==> src/rtl/bx_proc_sequencer_if.sv <==
// Memory-side bus of the BX sequencer: paged reads of the two input BRAMs,
// the read-data-valid strobe to the datapath and the output BRAM write port.
interface bx_proc_sequencer_if #(
  parameter int ADDR_WIDTH = 5
);
  logic                  mem1_enb;
  logic [ADDR_WIDTH-1:0] mem1_readaddr;
  logic                  mem2_enb;
  logic [ADDR_WIDTH-1:0] mem2_readaddr;
  logic                  rd_valid;
  logic                  memout_ena;
  logic                  memout_wea;
  logic [ADDR_WIDTH-1:0] memout_writeaddr;

  // Sequencer side: drives every memory control signal.
  modport master (
    output mem1_enb, mem1_readaddr, mem2_enb, mem2_readaddr,
    output rd_valid, memout_ena, memout_wea, memout_writeaddr
  );

  // Memory/datapath side: consumes the control signals.
  modport slave (
    input mem1_enb, mem1_readaddr, mem2_enb, mem2_readaddr,
    input rd_valid, memout_ena, memout_wea, memout_writeaddr
  );
endinterface

==> src/rtl/bx_proc_sequencer.sv <==
// Per-BX controller: on a BX change it reads N entries from the current page of
// both input BRAMs, tracks each read through a fixed-latency valid/address pipe
// and commits the matching output BRAM writes, then reports done/bx_out.
// A BX arriving mid-pass truncates the reads and is queued as one pending start.
// The drain check assumes RD_LATENCY >= 1 and PROC_LATENCY >= 1.
module bx_proc_sequencer #(
  parameter int ADDR_WIDTH   = 5,
  parameter int RD_LATENCY   = 2,
  parameter int PROC_LATENCY = 1
) (
  input  logic                  clk,
  input  logic                  reset,
  input  logic                  i_en_proc,
  input  logic [1:0]            i_bx_in,
  input  logic [ADDR_WIDTH-1:0] i_nevt1,
  input  logic [ADDR_WIDTH-1:0] i_nevt2,
  bx_proc_sequencer_if.master   bus,
  output logic [1:0]            o_bx_out,
  output logic                  o_done,
  output logic                  o_busy,
  output logic                  o_overrun
);

  localparam int DEPTH = RD_LATENCY + PROC_LATENCY;
  localparam int unsigned ENTRIES_I = 32'd1 << (ADDR_WIDTH - 1);
  localparam logic [ADDR_WIDTH-1:0] ENTRIES = ENTRIES_I[ADDR_WIDTH-1:0];
  localparam logic [ADDR_WIDTH-1:0] ZERO_CNT = {ADDR_WIDTH{1'b0}};
  localparam logic [ADDR_WIDTH-1:0] ONE_CNT  = {{(ADDR_WIDTH-1){1'b0}}, 1'b1};

  typedef enum logic [1:0] {
    S_IDLE  = 2'd0,
    S_READ  = 2'd1,
    S_DRAIN = 2'd2,
    S_DONE  = 2'd3
  } state_t;

  // Entries to process: the smaller count of the two memories, at most one page.
  function automatic logic [ADDR_WIDTH-1:0] calc_cnt(
    input logic [ADDR_WIDTH-1:0] a,
    input logic [ADDR_WIDTH-1:0] b
  );
    logic [ADDR_WIDTH-1:0] m;
    m = (a < b) ? a : b;
    if (m > ENTRIES) begin
      m = ENTRIES;
    end else begin
      m = m;
    end
    return m;
  endfunction

  state_t                r_state, w_state_nxt;
  logic [1:0]            r_bx_q;
  logic [1:0]            r_bx, w_bx_nxt;
  logic                  r_page, w_page_nxt;
  logic [ADDR_WIDTH-1:0] r_cnt, w_cnt_nxt;
  logic [ADDR_WIDTH-1:0] r_idx, w_idx_nxt;
  logic                  r_pend_v, w_pend_v_nxt;
  logic [1:0]            r_pend_bx, w_pend_bx_nxt;
  logic [ADDR_WIDTH-1:0] r_pend_cnt, w_pend_cnt_nxt;
  logic                  r_overrun, w_overrun_nxt;
  logic                  r_enb, w_enb_nxt;
  logic [ADDR_WIDTH-1:0] r_rd_addr, w_rd_addr_nxt;
  logic                  r_done, w_done_nxt;
  logic [1:0]            r_bx_out, w_bx_out_nxt;
  logic                  r_busy;
  logic [DEPTH-1:0]      r_pipe_v;
  logic [ADDR_WIDTH-1:0] r_pipe_a [DEPTH];

  logic                  w_newbx;
  logic [ADDR_WIDTH-1:0] w_cnt_live;
  logic [ADDR_WIDTH-1:0] w_idx_inc;
  logic                  w_drain_empty;
  logic                  w_launch;
  logic [1:0]            w_launch_bx;
  logic [ADDR_WIDTH-1:0] w_launch_cnt;

  assign w_newbx       = (i_bx_in != r_bx_q);
  assign w_cnt_live    = calc_cnt(i_nevt1, i_nevt2);
  assign w_idx_inc     = r_idx + ONE_CNT;
  // The last stage is the write happening this cycle; nothing younger may remain.
  assign w_drain_empty = ~|r_pipe_v[DEPTH-2:0];

  // Next-state, pending-start bookkeeping and next values of the registered outputs.
  always_comb begin
    w_state_nxt    = r_state;
    w_bx_nxt       = r_bx;
    w_page_nxt     = r_page;
    w_cnt_nxt      = r_cnt;
    w_idx_nxt      = r_idx;
    w_pend_v_nxt   = r_pend_v;
    w_pend_bx_nxt  = r_pend_bx;
    w_pend_cnt_nxt = r_pend_cnt;
    w_overrun_nxt  = r_overrun | (w_newbx & (r_state != S_IDLE));
    w_enb_nxt      = 1'b0;
    w_done_nxt     = 1'b0;
    w_bx_out_nxt   = r_bx_out;
    w_launch       = 1'b0;
    w_launch_bx    = i_bx_in;
    w_launch_cnt   = w_cnt_live;

    // A BX seen while busy is remembered (latest wins) for after DONE.
    if (w_newbx && (r_state != S_IDLE) && i_en_proc) begin
      w_pend_v_nxt   = 1'b1;
      w_pend_bx_nxt  = i_bx_in;
      w_pend_cnt_nxt = w_cnt_live;
    end else begin
      w_pend_v_nxt   = w_pend_v_nxt;
    end

    case (r_state)
      S_IDLE: begin
        if (w_newbx && i_en_proc) begin
          w_launch = 1'b1;
        end else begin
          w_state_nxt = S_IDLE;
        end
      end
      S_READ: begin
        if (w_newbx) begin
          w_state_nxt = S_DRAIN;
        end else if (w_idx_inc < r_cnt) begin
          w_idx_nxt = w_idx_inc;
          w_enb_nxt = 1'b1;
        end else begin
          w_state_nxt = S_DRAIN;
        end
      end
      S_DRAIN: begin
        if (w_drain_empty) begin
          w_state_nxt  = S_DONE;
          w_done_nxt   = 1'b1;
          w_bx_out_nxt = r_bx;
        end else begin
          w_state_nxt  = S_DRAIN;
        end
      end
      S_DONE: begin
        w_pend_v_nxt = 1'b0;
        if (w_newbx && i_en_proc) begin
          w_launch = 1'b1;
        end else if (r_pend_v) begin
          w_launch     = 1'b1;
          w_launch_bx  = r_pend_bx;
          w_launch_cnt = r_pend_cnt;
        end else begin
          w_state_nxt  = S_IDLE;
        end
      end
      default: begin
        w_state_nxt = S_IDLE;
      end
    endcase

    // Starting a pass: latch BX, page and count, issue idx 0 unless empty.
    if (w_launch) begin
      w_bx_nxt    = w_launch_bx;
      w_page_nxt  = w_launch_bx[0];
      w_cnt_nxt   = w_launch_cnt;
      w_idx_nxt   = ZERO_CNT;
      w_enb_nxt   = (w_launch_cnt != ZERO_CNT);
      w_state_nxt = (w_launch_cnt != ZERO_CNT) ? S_READ : S_DRAIN;
    end else begin
      w_bx_nxt    = w_bx_nxt;
    end

    w_rd_addr_nxt = {w_page_nxt, w_idx_nxt[ADDR_WIDTH-2:0]};
  end

  // State, control and output registers with synchronous reset.
  always_ff @(posedge clk) begin
    if (reset) begin
      r_state    <= S_IDLE;
      r_bx_q     <= i_bx_in;
      r_bx       <= 2'd0;
      r_page     <= 1'b0;
      r_cnt      <= ZERO_CNT;
      r_idx      <= ZERO_CNT;
      r_pend_v   <= 1'b0;
      r_pend_bx  <= 2'd0;
      r_pend_cnt <= ZERO_CNT;
      r_overrun  <= 1'b0;
      r_enb      <= 1'b0;
      r_rd_addr  <= ZERO_CNT;
      r_done     <= 1'b0;
      r_bx_out   <= 2'd0;
      r_busy     <= 1'b0;
    end else begin
      r_state    <= w_state_nxt;
      r_bx_q     <= i_bx_in;
      r_bx       <= w_bx_nxt;
      r_page     <= w_page_nxt;
      r_cnt      <= w_cnt_nxt;
      r_idx      <= w_idx_nxt;
      r_pend_v   <= w_pend_v_nxt;
      r_pend_bx  <= w_pend_bx_nxt;
      r_pend_cnt <= w_pend_cnt_nxt;
      r_overrun  <= w_overrun_nxt;
      r_enb      <= w_enb_nxt;
      r_rd_addr  <= w_rd_addr_nxt;
      r_done     <= w_done_nxt;
      r_bx_out   <= w_bx_out_nxt;
      r_busy     <= (w_state_nxt != S_IDLE);
    end
  end

  // Valid/address delay line from read issue to read-data-valid and output write.
  always_ff @(posedge clk) begin
    if (reset) begin
      r_pipe_v <= {DEPTH{1'b0}};
      for (int i = 0; i < DEPTH; i++) begin
        r_pipe_a[i] <= ZERO_CNT;
      end
    end else begin
      r_pipe_v    <= {r_pipe_v[DEPTH-2:0], r_enb};
      r_pipe_a[0] <= r_rd_addr;
      for (int i = 1; i < DEPTH; i++) begin
        r_pipe_a[i] <= r_pipe_a[i-1];
      end
    end
  end

  assign bus.mem1_enb         = r_enb;
  assign bus.mem1_readaddr    = r_rd_addr;
  assign bus.mem2_enb         = r_enb;
  assign bus.mem2_readaddr    = r_rd_addr;
  assign bus.rd_valid         = r_pipe_v[RD_LATENCY-1];
  assign bus.memout_ena       = r_pipe_v[DEPTH-1];
  assign bus.memout_wea       = r_pipe_v[DEPTH-1];
  assign bus.memout_writeaddr = r_pipe_a[DEPTH-1];

  assign o_bx_out  = r_bx_out;
  assign o_done    = r_done;
  assign o_busy    = r_busy;
  assign o_overrun = r_overrun;

endmodule

==> src/flat_wrapper.sv <==
// flat-port wrapper written by rule: the top's interface ports become plain ports
module bx_proc_sequencer_flat 
#(
  parameter int ADDR_WIDTH   = 5,
  parameter int RD_LATENCY   = 2,
  parameter int PROC_LATENCY = 1
)
  (clk, reset, i_en_proc, i_bx_in, i_nevt1, i_nevt2, o_bx_out, o_done, o_busy, o_overrun, bus_mem1_enb, bus_mem1_readaddr, bus_mem2_enb, bus_mem2_readaddr, bus_rd_valid, bus_memout_ena, bus_memout_wea, bus_memout_writeaddr);
  bx_proc_sequencer_if #(.ADDR_WIDTH(ADDR_WIDTH)) bus_i ();
  input  logic clk;
  input  logic reset;
  input  logic i_en_proc;
  input  logic [1:0] i_bx_in;
  input  logic [ADDR_WIDTH-1:0] i_nevt1;
  input  logic [ADDR_WIDTH-1:0] i_nevt2;
  output logic [1:0] o_bx_out;
  output logic o_done;
  output logic o_busy;
  output logic o_overrun;
  output wire logic [$bits(bus_i.mem1_enb)-1:0] bus_mem1_enb;
  output wire logic [$bits(bus_i.mem1_readaddr)-1:0] bus_mem1_readaddr;
  output wire logic [$bits(bus_i.mem2_enb)-1:0] bus_mem2_enb;
  output wire logic [$bits(bus_i.mem2_readaddr)-1:0] bus_mem2_readaddr;
  output wire logic [$bits(bus_i.rd_valid)-1:0] bus_rd_valid;
  output wire logic [$bits(bus_i.memout_ena)-1:0] bus_memout_ena;
  output wire logic [$bits(bus_i.memout_wea)-1:0] bus_memout_wea;
  output wire logic [$bits(bus_i.memout_writeaddr)-1:0] bus_memout_writeaddr;
  assign bus_mem1_enb = bus_i.mem1_enb;
  assign bus_mem1_readaddr = bus_i.mem1_readaddr;
  assign bus_mem2_enb = bus_i.mem2_enb;
  assign bus_mem2_readaddr = bus_i.mem2_readaddr;
  assign bus_rd_valid = bus_i.rd_valid;
  assign bus_memout_ena = bus_i.memout_ena;
  assign bus_memout_wea = bus_i.memout_wea;
  assign bus_memout_writeaddr = bus_i.memout_writeaddr;
  bx_proc_sequencer #(.ADDR_WIDTH(ADDR_WIDTH), .RD_LATENCY(RD_LATENCY), .PROC_LATENCY(PROC_LATENCY)) u_core (.clk(clk), .reset(reset), .i_en_proc(i_en_proc), .i_bx_in(i_bx_in), .i_nevt1(i_nevt1), .i_nevt2(i_nevt2), .bus(bus_i), .o_bx_out(o_bx_out), .o_done(o_done), .o_busy(o_busy), .o_overrun(o_overrun));
endmodule
==> config.mk <==
export PLATFORM = asap7
export DESIGN_NAME = bx_proc_sequencer_flat
export DESIGN_NICKNAME = d
export VERILOG_FILES = /design/src/rtl/bx_proc_sequencer_if.sv /design/src/rtl/bx_proc_sequencer.sv /design/src/flat_wrapper.sv
export SDC_FILE = /design/constraint.sdc
export NUM_CORES = 1
export LEC_CHECK = 0
export BUFFER_PORTS_ARGS = -buffer_cell BUFx2_ASAP7_75t_R
export CORE_MARGIN = 0.5
export CORE_UTILIZATION = 50
export CORNER = BC
export CTS_CLUSTER_DIAMETER = 10
export DETAILED_ROUTE_END_ITERATION = 6
export GPL_TIMING_DRIVEN = 0
export PLACE_DENSITY = 0.73
export SLEW_MARGIN = 40
export SYNTH_ARGS = -nofsm -noshare
export SYNTH_HDL_FRONTEND = slang
export SYNTH_SLANG_ARGS = --single-unit
==> constraint.sdc <==
# times in ps, capacitances in fF
create_clock -name clk -period 300 [get_ports clk]
set_input_delay 45 -clock clk [delete_from_list [all_inputs] [get_ports clk]]
set_output_delay 45 -clock clk [all_outputs]
set_load 2 [all_outputs]
==> results of run 1 <==
-- sequential cells by signal, summed over array words and instances, names as in the netlist, 2 cells and up --
name	cells
u_core.r_cnt	5
u_core.r_pipe_v	3
u_core.r_idx	4
u_core.r_pend_cnt	5
u_core.r_bx_q	2
u_core.r_pend_bx	2
u_core.r_pipe_a	15
u_core.r_bx	2
u_core.o_bx_out	2
u_core.r_state	2
-- synthesized netlist by cell type, drive strengths merged --
| library cell | instances |
|---|---|
| OAI21 | 3 |
| AND4 | 2 |
| BUF | 30 |
| OR2 | 5 |
| AO32 | 2 |
| OAI22 | 1 |
| OA22 | 1 |
| AND2 | 14 |
| DFFHQN | 48 |
| NOR2 | 26 |
| AOI22 | 2 |
| AOI211 | 4 |
| NAND2 | 19 |
| OR3 | 4 |
| AO22 | 5 |
| AO221 | 5 |
| AO21 | 12 |
| OA211 | 23 |
| AND3 | 8 |
| AOI21 | 2 |
| XOR2 | 3 |
| AO211 | 1 |
| OA21 | 8 |
| OR4 | 2 |
| XNOR2 | 2 |
| AO31 | 1 |
| INV | 33 |
| OR5 | 1 |
-- routing by layer --
layer | track usage | up-vias | routed length, um
M4 | 0.0241 | 20 | 28
M1 | - | 972 | -
M5 | 0.0286 | 0 | 16
M3 | 0.137 | 88 | 229
M7 | 0 | - | 0
M6 | 0 | 0 | 0
M2 | 0.179 | 1117 | 217
-- worst reg2reg max path, stage by stage (launching register included) --
cell and delay [ps]:
DFFHQNx1_ASAP7_75t_R 42, XOR2x2_ASAP7_75t_R 32, AOI21x1_ASAP7_75t_R 18, OR2x2_ASAP7_75t_R 22
BUFx6f_ASAP7_75t_R 16, OA211x2_ASAP7_75t_R 29, AO221x1_ASAP7_75t_R 26, OR4x1_ASAP7_75t_R 33
OA211x2_ASAP7_75t_R 26
-- final cells by class --
cell class | instances | area [um^2]
buffer | 30 | 2.29
fill | 398 | 26.8
sequential | 48 | 14.0
inverter | 33 | 1.44
tap | 60 | 1.75
clock buffer | 6 | 0.802
multi-input combinational | 156 | 16.5
timing repair buffer | 38 | 2.77
clock inverter | 2 | 0.190
-- cell families after synthesis --
| group | Yosys count | share of synthesized area |
|---|---|---|
| AO/OA/AOI/OAI | 70 | 0.249 |
| XOR/XNOR | 5 | 0.0234 |
| buffers and inverters | 63 | 0.109 |
| flip-flops | 48 | 0.409 |
| AND/OR/NAND/NOR | 81 | 0.210 |
-- report_power, final --
part | switching [uW] | internal [uW] | leakage [uW] | total [uW]
sequential | 17.8 | 273 | 0.00784 | 291
clock | 85.2 | 72.9 | 0.000821 | 158
combinational | 72.2 | 76.9 | 0.0156 | 149
total | 175 | 423 | 0.0242 | 598
-- per-stage QoR --
step / std cells / setup WS [ps]
2_1_floorplan: 267 / 63.0
3_3_place_gp: 365 / 33.4
3_5_place_dp: 365 / 33.4
4_1_cts: 373 / 58.6
5_1_grt: 373 / 50.9
6_report: 373 / 56.0
-- how the worst max path moves through the flow --
stage,endpoint,from
floorplan,u_core.r_state[0],i_bx_in[1]
global placement,u_core.r_state[0],i_bx_in[1]
detailed placement,u_core.r_state[0],i_bx_in[1]
CTS,u_core.r_state[0],u_core.r_bx_q[1]
global route,u_core.r_state[0],u_core.r_bx_q[1]
finish,u_core.r_state[0],u_core.r_bx_q[1]
==> metrics.json, run 1 <==
{
  "min_delay_path_depth": {"value": 1},
  "final_core_occ": {"value": 0.597},
  "synth.net_count": {"value": 282},
  "power_density": {"value": 15100, "unit": "nW/um^2"},
  "clockBufferDepth": {"value": 2},
  "synth_seq_cells": {"value": 48},
  "die-area": {"value": 85.9, "unit": "um^2"},
  "cts_made_buffers": {"value": 5},
  "synth_top_area_share": {"value": 0.409},
  "syn_area_per_cell": {"value": 0.128, "unit": "um^2"},
  "initial_core_util": {"value": 0.514},
  "critPathMaxStageDelay": {"value": 42, "unit": "ps"},
  "crit-reg2reg-capture": {"value": "u_core.r_state[0]"},
  "report.final.setup_viol": {"value": 0},
  "groute.usage.overall": {"value": 0.0750},
  "fin_setup_tns": {"value": 0, "unit": "ps"},
  "share_of_post_route_cells_with_drive_strength_above_1": {"value": 0.428},
  "skew": {"value": 4.36, "unit": "ps"},
  "timing.reg2reg.setup_slack": {"value": 56, "unit": "ps"},
  "worst_pin_slew": {"value": 62.8, "unit": "ps"},
  "ctsHoldBuffers": {"value": 0},
  "achievable-frequency": {"value": 4100, "unit": "MHz"},
  "syn-cell-area": {"value": 34.2, "unit": "um^2"},
  "clock_latency": {"value": 43, "unit": "ps"},
  "cp_slowest_cell": {"value": "DFFHQNx1_ASAP7_75t_R"},
  "drc": {"value": 0},
  "final_design_area_no_fill": {"value": 39.7, "unit": "um^2"},
  "dieHeight": {"value": 9.27, "unit": "um"},
  "synth_top_cell_by_area": {"value": "DFFHQNx1_ASAP7_75t_R"},
  "min_period": {"value": 244, "unit": "ps"},
  "first_pass_grt_wire_length": {"value": 847, "unit": "um"},
  "p_leak": {"value": 0.0242, "unit": "uW"},
  "path_max_fanout": {"value": 10},
  "critical-path-top-delay-family": {"value": "compound AO/OA/AOI/OAI gates"},
  "dr.first_iter.drc_count": {"value": 80},
  "critical_path_buf_inv_count": {"value": 1},
  "finalHoldViolCount": {"value": 0},
  "critical_path_startpoint_category": {"value": "flop"},
  "rows": {"value": 30},
  "final.period_utilization": {"value": 0.813},
  "ant_nets": {"value": 0},
  "placed_area": {"value": 38.7, "unit": "um^2"},
  "syn-instance-count": {"value": 267},
  "crit_top_cell": {"value": "OA211x2_ASAP7_75t_R"},
  "die_width": {"value": 9.27, "unit": "um"},
  "max-vdd-ir-drop": {"value": 3870, "unit": "uV"},
  "number_of_gates_resized_after_cts": {"value": 0},
  "timing.critical_path.cells": {"value": "XOR2x2, AOI21x1, OR2x2, BUFx6f, OA211x2, AO221x1, OR4x1, OA211x2"},
  "status": {"value": "finished, final reports clean"},
  "drt_pass1_iterations": {"value": 4},
  "numPortBuffers": {"value": 38},
  "synth_cell_types": {"value": 30},
  "vias": {"value": 2197},
  "num_antenna_cells": {"value": 0},
  "hold-worst-slack": {"value": 3.32, "unit": "ps"},
  "detailedPlacementHpwl": {"value": 384, "unit": "um"},
  "hold_path.startpoint": {"value": "i_bx_in[1]"},
  "number_of_global_route_vias_before_repair": {"value": 1990},
  "top_level_ports": {"value": 40},
  "r2r-start": {"value": "u_core.r_bx_q[1]"},
  "cts_root_buffer": {"value": "BUFx2_ASAP7_75t_R"},
  "final-max-slew-violation-count": {"value": 0},
  "whs_endpoint": {"value": "u_core.r_bx_q[1]"},
  "grt_setup_unrepaired": {"value": "false"},
  "cts.clk_slew.worst_paths": {"value": 33, "unit": "ps"},
  "postCtsSetupBuffers": {"value": 0},
  "clk_sink_count": {"value": 48},
  "detail_route.wirelength": {"value": 492, "unit": "um"},
  "routed_wire_length_per_instance": {"value": 1.32, "unit": "um"},
  "r2r.worst_path.cells": {"value": 8},
  "htreeDepth": {"value": 2},
  "grt_max_degree": {"value": 17},
  "synth_warnings": {"value": 2},
  "layout_commonest_cell": {"value": "BUFx2_ASAP7_75t_R"},
  "worst_slew_margin_rel": {"value": 0.804},
  "areaGrowthSynthToFinish": {"value": 16.1, "unit": "%"},
  "grt-ovfl-total": {"value": 0},
  "worstHoldPathType": {"value": "in2reg"},
  "end_kind": {"value": "flop"},
  "core_area": {"value": 66.5, "unit": "um^2"},
  "tritoncts": {"value": "done"},
  "timing.critical_path.depth": {"value": 8},
  "crit_required": {"value": 342, "unit": "ps"},
  "layout_common_cells": {"value": "70 x BUFx2_ASAP7_75t_R, 48 x DFFHQNx1_ASAP7_75t_R, 33 x INVx1_ASAP7_75t_R, 26 x NOR2x1_ASAP7_75t_R, 23 x OA211x2_ASAP7_75t_R"},
  "finalPower": {"value": 598, "unit": "uW"},
  "layout.nets": {"value": 327},
  "path_class": {"value": "reg2reg"},
  "cap_viol_max_count": {"value": 0},
  "cell_types_occupying_the_most_area_after_synthesis": {"value": "DFFHQNx1_ASAP7_75t_R 41%, OA211x2_ASAP7_75t_R 7.8%, NOR2x1_ASAP7_75t_R 6.6%"},
  "place_congestion": {"value": 0.520},
  "avgViaCountPerCell": {"value": 5.89},
  "timing.critical_path.arrival": {"value": 286, "unit": "ps"},
  "seq_area_frac_synth": {"value": 0.409}
}
(Power assumes the default switching activity.)
==> run 2: changes to the inputs <==
--- a/config.mk
+++ b/config.mk
@@ -12,7 +12,7 @@
 export CTS_CLUSTER_DIAMETER = 10
 export DETAILED_ROUTE_END_ITERATION = 6
 export GPL_TIMING_DRIVEN = 0
-export PLACE_DENSITY = 0.73
+export PLACE_DENSITY = 0.76
 export SLEW_MARGIN = 40
 export SYNTH_ARGS = -nofsm -noshare
 export SYNTH_HDL_FRONTEND = slang
==> constraint.sdc (replaced) <==
# times in ps, capacitances in fF
create_clock -name clk -period 220 [get_ports clk]
set_input_delay 33 -clock clk [delete_from_list [all_inputs] [get_ports clk]]
set_output_delay 33 -clock clk [all_outputs]
set_load 2 [all_outputs]
==> run 2 against run 1 <==
Against the previous run:
- the flow now finishes with violations (negative setup slack)
- clock skew decreased by 0.38 ps
- worst hold slack improved by 0.88 ps
- critical path depth increased by 1
- die area unchanged
- cell count increased by 4.3%
- global-route usage increased by 0.34 points
- critical endpoint unchanged
==> metrics.json, run 2 (synthesized netlist as in run 1, its figures left out) <==
{
  "timing.critical_path.cells": {"value": "XOR2x2, AOI21x1, OR2x2, BUFx6f, BUFx3, AND3x1, AO221x1, OR4x1, OA211x2"},
  "violations": {"value": "negative setup slack"},
  "post-place-ws": {"value": -34.5, "unit": "ps"},
  "first_pass_grt_wire_length": {"value": 896, "unit": "um"},
  "skew": {"value": 3.98, "unit": "ps"},
  "dieHeight": {"value": 9.27, "unit": "um"},
  "hold-worst-slack": {"value": 4.20, "unit": "ps"},
  "areaGrowthSynthToFinish": {"value": 19.5, "unit": "%"},
  "critPathMaxStageDelay": {"value": 42, "unit": "ps"},
  "fill_cells": {"value": 369},
  "final-max-slew-violation-count": {"value": 0},
  "total_switching_power": {"value": 236, "unit": "uW"},
  "end_kind": {"value": "flop"},
  "final_non_filler_cells": {"value": 389},
  "detail_route.wirelength": {"value": 524, "unit": "um"},
  "layout.nets": {"value": 343},
  "initial_core_util": {"value": 0.514},
  "swShare": {"value": 0.308},
  "path_class": {"value": "reg2reg"},
  "cts.clk_slew.worst_paths": {"value": 32, "unit": "ps"},
  "numPortBuffers": {"value": 38},
  "dp.cells": {"value": 365},
  "path_max_fanout": {"value": 4},
  "htreeDepth": {"value": 2},
  "grt-ovfl-total": {"value": 0},
  "rows": {"value": 30},
  "power_density": {"value": 18700, "unit": "nW/um^2"},
  "layout_common_cells": {"value": "69 x BUFx2_ASAP7_75t_R, 46 x DFFHQNx1_ASAP7_75t_R, 33 x INVx1_ASAP7_75t_R, 25 x NOR2x1_ASAP7_75t_R, 23 x OA211x2_ASAP7_75t_R"},
  "die-area": {"value": 85.9, "unit": "um^2"},
  "multi_input_comb_area": {"value": 16.5, "unit": "um^2"},
  "critical_path_startpoint_category": {"value": "flop"},
  "top_level_ports": {"value": 40},
  "finalPower": {"value": 765, "unit": "uW"},
  "cts_root_buffer": {"value": "BUFx2_ASAP7_75t_R"},
  "report.final.setup_viol": {"value": 4},
  "core_area": {"value": 66.5, "unit": "um^2"},
  "worst_slew_margin_rel": {"value": 0.803},
  "tritoncts": {"value": "done"},
  "routed_wire_length_per_instance": {"value": 1.35, "unit": "um"},
  "final.setup.worst_slack": {"value": -9.72, "unit": "ps"},
  "drc": {"value": 0},
  "power.clock.fraction": {"value": 0.193},
  "clock_latency": {"value": 41, "unit": "ps"},
  "final.period_utilization": {"value": 1.04},
  "achievable-frequency": {"value": 4350, "unit": "MHz"},
  "share_of_post_route_cells_with_drive_strength_above_1": {"value": 0.465},
  "min_period": {"value": 230, "unit": "ps"},
  "cts_made_buffers": {"value": 5},
  "vias": {"value": 2396},
  "fin_setup_tns": {"value": -26.3, "unit": "ps"},
  "timing.critical_path.arrival": {"value": 270, "unit": "ps"},
  "ant_nets": {"value": 0},
  "power.share.sequential": {"value": 0.514},
  "cap_viol_max_count": {"value": 0},
  "clockBufferDepth": {"value": 2},
  "status": {"value": "finished with violations"},
  "power.combinational.fraction": {"value": 0.293},
  "die_width": {"value": 9.27, "unit": "um"},
  "cp_slowest_cell": {"value": "DFFHQNx1_ASAP7_75t_R"},
  "grt_setup_unrepaired": {"value": "true"},
  "p_int": {"value": 529, "unit": "uW"},
  "largestRegisters": {"value": "u_core.r_pipe_a x15, u_core.r_cnt x5, u_core.r_pend_cnt x5"},
  "grt_max_degree": {"value": 16},
  "largest_register_ffs": {"value": 15},
  "groute.usage.overall": {"value": 0.0784},
  "worstHoldPathType": {"value": "in2reg"},
  "drt_pass1_iterations": {"value": 4},
  "p_leak": {"value": 0.0258, "unit": "uW"},
  "detailedPlacementHpwl": {"value": 391, "unit": "um"},
  "largest_register": {"value": "u_core.r_pipe_a"},
  "max-vdd-ir-drop": {"value": 4390, "unit": "uV"},
  "worst_pin_slew": {"value": 63.1, "unit": "ps"},
  "avgViaCountPerCell": {"value": 6.16},
  "place_congestion": {"value": 0.518},
  "layout_commonest_cell": {"value": "BUFx2_ASAP7_75t_R"},
  "finalHoldViolCount": {"value": 0},
  "dr.first_iter.drc_count": {"value": 77},
  "seqCellArea": {"value": 14.0, "unit": "um^2"},
  "number_of_global_route_vias_before_repair": {"value": 2182},
  "clk_sink_count": {"value": 48},
  "crit_required": {"value": 260, "unit": "ps"},
  "num_antenna_cells": {"value": 0}
}
run 2: cell types whose count changed in the layout (fill, tap and decap cells not counted):
cell | previous run | this run
NOR2x2_ASAP7_75t_R | 0 | 1
BUFx2_ASAP7_75t_R | 70 | 69
DFFHQNx1_ASAP7_75t_R | 48 | 46
INVx6_ASAP7_75t_R | 1 | 0
NOR2x1_ASAP7_75t_R | 26 | 25
INVx3_ASAP7_75t_R | 1 | 3
DFFHQNx2_ASAP7_75t_R | 0 | 2
BUFx3_ASAP7_75t_R | 2 | 18
BUFx6f_ASAP7_75t_R | 1 | 2
BUFx24_ASAP7_75t_R | 1 | 0
run 2: metal layers:
metal	routed length, um	GRT usage
M2	217	0.186
M3	254	0.150
M4	36	0.0213
M5	15	0.0251
M6	0	0
M7	0	0
run 2: through the flow:
step	instance area, um^2	utilization
2_1_floorplan	34.3	-
3_3_place_gp	38.8	0.584
3_5_place_dp	38.8	0.584
4_1_cts	40.5	0.610
5_1_grt	40.9	0.615
6_report	40.9	0.615
run 2: final timing paths:
path | from | end | slack [ps] | cells past startpoint
setup / recovery | u_core.r_bx_q[1] | u_core.r_state[0] | -10 | 9
hold / removal | reset | u_core.r_pend_cnt[4] | 4 | 2
setup reg to reg | u_core.r_bx_q[1] | u_core.r_state[0] | -10 | 9
hold reg to reg | u_core.r_pipe_a[0][4] | u_core.r_pipe_a[0][9] | 31 | 1
run 2: critical path: cells and delay by family (launching register included):
family | cells | cell delay (ps)
AO/OA/AOI/OAI | 3 | 63
flip-flops | 1 | 42
AND/OR/NAND/NOR | 3 | 66
XOR/XNOR | 1 | 28
buffers and inverters | 2 | 27
run 2: what timing repair did:
| item | 4_1_cts | 5_1_grt |
|---|---|---|
| pin swaps | 8 | 4 |
| gates cloned | 0 | 0 |
| endpoints found under the hold margin | 2 | 0 |
| hold buffers | 2 | 0 |
| setup buffers | 11 | 3 |
| endpoints found under the setup margin | 4 | 9 |
| resized for setup | 2 | 1 |
run 2: final cells by class:
cell class	instances	share of cell area
Tap cell	60	0.0428
Buffer	30	0.0585
Clock inverter	3	0.00535
Inverter	33	0.0353
Timing Repair Buffer	54	0.101
Sequential cell	48	0.343
Clock buffer	5	0.00892
Multi-Input combinational cell	156	0.405
run 2: power by group through the flow:
stage	sequential, uW	combinational (uW)	clock [uW]
5_1_grt	395	234	159
2_1_floorplan	408	170	0
6_report	393	224	147
4_1_cts	394	219	151
3_5_place_dp	410	204	0
3_3_place_gp	410	203	0
==> run 3: changes to the inputs <==
--- a/config.mk
+++ b/config.mk
@@ -9,10 +9,11 @@
 export CORE_MARGIN = 0.5
 export CORE_UTILIZATION = 50
 export CORNER = BC
+export CTS_BUF_LIST = BUFx16f_ASAP7_75t_R
 export CTS_CLUSTER_DIAMETER = 10
 export DETAILED_ROUTE_END_ITERATION = 6
 export GPL_TIMING_DRIVEN = 0
-export PLACE_DENSITY = 0.76
+export PLACE_DENSITY = 0.73
 export SLEW_MARGIN = 40
 export SYNTH_ARGS = -nofsm -noshare
 export SYNTH_HDL_FRONTEND = slang
==> constraint.sdc (replaced) <==
# times in ps, capacitances in fF
create_clock -name clk -period 230 [get_ports clk]
set_input_delay 34.5 -clock clk [delete_from_list [all_inputs] [get_ports clk]]
set_output_delay 34.5 -clock clk [all_outputs]
set_load 2 [all_outputs]
==> run 3 against run 2 <==
Against the previous run:
- the run now ends clean
- register-to-register slack improved by 14 ps
- setup slack improved by 14 ps
- non-clock buffer count decreased by 4
- count of clock-buffer cells in the layout up 2
- sequential share of layout area fell by 1.2 points
- cell count down 1.0%
- combinational power is 7% lower
- worst hold slack better by 2.4 ps
- wire length up 4.0%
- via count down 1.2%
- highest routed layer unchanged
==> metrics.json, run 3 (synthesized netlist as in run 1, its figures left out) <==
{
  "report.final.setup_viol": {"value": 0},
  "cts_root_buffer": {"value": "BUFx16f_ASAP7_75t_R"},
  "placed_area": {"value": 38.7, "unit": "um^2"},
  "r2r.worst_path.cells": {"value": 9},
  "crit-reg2reg-capture": {"value": "u_core.r_idx[0]"},
  "critical_path.startpoint": {"value": "u_core.r_idx[1]"},
  "min_period": {"value": 226, "unit": "ps"},
  "top_level_ports": {"value": 40},
  "cap_viol_max_count": {"value": 0},
  "final_design_area_no_fill": {"value": 42.3, "unit": "um^2"},
  "path_max_fanout": {"value": 9},
  "final-max-slew-violation-count": {"value": 0},
  "cts.clk_slew.worst_paths": {"value": 10, "unit": "ps"},
  "layout.nets": {"value": 339},
  "number_of_global_route_vias_before_repair": {"value": 2164},
  "largest_register_ffs": {"value": 15},
  "share_of_post_route_cells_with_drive_strength_above_1": {"value": 0.458},
  "layout_common_cells": {"value": "62 x BUFx2_ASAP7_75t_R, 46 x DFFHQNx1_ASAP7_75t_R, 33 x INVx1_ASAP7_75t_R, 25 x NOR2x1_ASAP7_75t_R, 23 x OA211x2_ASAP7_75t_R"},
  "achievable-frequency": {"value": 4430, "unit": "MHz"},
  "ctsHoldBuffers": {"value": 0},
  "die-area": {"value": 85.9, "unit": "um^2"},
  "die_width": {"value": 9.27, "unit": "um"},
  "crit_required": {"value": 255, "unit": "ps"},
  "drc": {"value": 0},
  "initial_core_util": {"value": 0.514},
  "tritoncts": {"value": "done"},
  "timing.critical_path.arrival": {"value": 251, "unit": "ps"},
  "vias": {"value": 2367},
  "end_kind": {"value": "flop"},
  "layout_commonest_cell": {"value": "BUFx2_ASAP7_75t_R"},
  "status": {"value": "finished, final reports clean"},
  "timing.reg2reg.setup_slack": {"value": 4, "unit": "ps"},
  "worst_pin_slew": {"value": 62.9, "unit": "ps"},
  "routed_wire_length_per_instance": {"value": 1.42, "unit": "um"},
  "final.period_utilization": {"value": 0.981},
  "setup.worst_path.end": {"value": "u_core.r_idx[0]"},
  "fin_setup_tns": {"value": 0, "unit": "ps"},
  "cts_made_buffers": {"value": 5},
  "place_congestion": {"value": 0.533},
  "htreeDepth": {"value": 2},
  "num_antenna_cells": {"value": 0},
  "worstHoldPathType": {"value": "in2reg"},
  "clockBufferDepth": {"value": 2},
  "min_delay_path_depth": {"value": 1},
  "dr.first_iter.drc_count": {"value": 62},
  "worst_slew_margin_rel": {"value": 0.803},
  "detail_route.wirelength": {"value": 545, "unit": "um"},
  "groute.usage.overall": {"value": 0.0809},
  "clk_sink_count": {"value": 48},
  "r2r-start": {"value": "u_core.r_idx[1]"},
  "core_area": {"value": 66.5, "unit": "um^2"},
  "p_leak": {"value": 0.0276, "unit": "uW"},
  "finalHoldViolCount": {"value": 0},
  "largest_register": {"value": "u_core.r_pipe_a"},
  "finalPower": {"value": 1000, "unit": "uW"},
  "grt_max_degree": {"value": 17},
  "critical_path_startpoint_category": {"value": "flop"},
  "ant_nets": {"value": 0},
  "power_density": {"value": 23700, "unit": "nW/um^2"},
  "dieHeight": {"value": 9.27, "unit": "um"},
  "drt_pass1_iterations": {"value": 3},
  "detailedPlacementHpwl": {"value": 389, "unit": "um"},
  "clock_latency": {"value": 32, "unit": "ps"},
  "skew": {"value": 2.10, "unit": "ps"},
  "grt-ovfl-total": {"value": 0},
  "avgViaCountPerCell": {"value": 6.15},
  "areaGrowthSynthToFinish": {"value": 23.7, "unit": "%"},
  "rows": {"value": 30},
  "largestRegisters": {"value": "u_core.r_pipe_a x15, u_core.r_cnt x5, u_core.r_pend_cnt x5"},
  "path_class": {"value": "reg2reg"},
  "numPortBuffers": {"value": 38},
  "max-vdd-ir-drop": {"value": 9300, "unit": "uV"},
  "first_pass_grt_wire_length": {"value": 915, "unit": "um"}
}
==> run 3: cell types whose count changed in the layout (fill, tap and decap cells not counted) <==
cell,previous run,this run
BUFx2_ASAP7_75t_R,69,62
BUFx16f_ASAP7_75t_R,0,7
BUFx3_ASAP7_75t_R,18,16
INVx3_ASAP7_75t_R,3,0
INVx5_ASAP7_75t_R,0,1
==> run 3: area by class of cell <==
type                       count  area (um^2)
sequential                    48         14.0
timing repair buffer          51         3.91
tap                           60         1.75
buffer                        29         2.30
multi-input combinational    156         16.5
inverter                      33         1.44
clock buffer                   7         2.25
clock inverter                 1        0.102
fill                         340         24.2
==> run 3: per-layer routing <==
metal  share of wire  up-vias  wire length (um)  track usage
M4             0.057       18                31       0.0232
M5             0.029        0                16       0.0276
M2              0.42     1253               230        0.181
M7                 0        -                 0            0
M1                 -      996                 -            -
M6                 0        0                 0            0
M3              0.49      100               267        0.162
==> run 3: timing repair <==
item / CTS / global route
setup endpoints to repair: 4 / 3
pin swaps: 6 / 5
gates resized for setup: 4 / 4
setup buffers: 7 / 6
==> run 3: stage by stage <==
stage / std cells / utilization / hold slack [ps] / setup slack, ps
floorplan: 267 / - / 25.3 / 0.878
CTS: 380 / 0.628 / 5.68 / -0.0401
global placement: 365 / 0.582 / 30.3 / -27.0
global route: 385 / 0.636 / 5.77 / -0.358
finish: 385 / 0.636 / 6.56 / 4.30
detailed placement: 365 / 0.582 / 30.6 / -27.7
==> run 3: where the power goes <==
part / internal (uW) / switching [uW] / total [uW]
clock: 280 / 134 / 414
sequential: 361 / 19.6 / 381
combinational: 107 / 101 / 209
total: 748 / 255 / 1000
==> run 3: worst min path at each step <==
| stage | startpoint | endpoint |
|---|---|---|
| floorplan | i_bx_in[0] | u_core.r_bx_q[0] |
| global placement | u_core.r_pipe_a[0][4] | u_core.r_pipe_a[0][9] |
| detailed placement | u_core.r_pipe_a[0][4] | u_core.r_pipe_a[0][9] |
| CTS | i_bx_in[1] | u_core.r_bx_q[1] |
| global route | i_bx_in[1] | u_core.r_bx_q[1] |
| finish | i_bx_in[1] | u_core.r_bx_q[1] |
==> run 3: worst max-delay path, cell delays in order, from the launching register on <==
cell                  delay (ps)
DFFHQNx1_ASAP7_75t_R          37
BUFx6f_ASAP7_75t_R            17
OR4x1_ASAP7_75t_R             26
XOR2x2_ASAP7_75t_R            23
AO21x1_ASAP7_75t_R            17
AO221x1_ASAP7_75t_R           24
AO21x1_ASAP7_75t_R            19
BUFx6f_ASAP7_75t_R            16
XNOR2x2_ASAP7_75t_R           21
AND2x2_ASAP7_75t_R            14
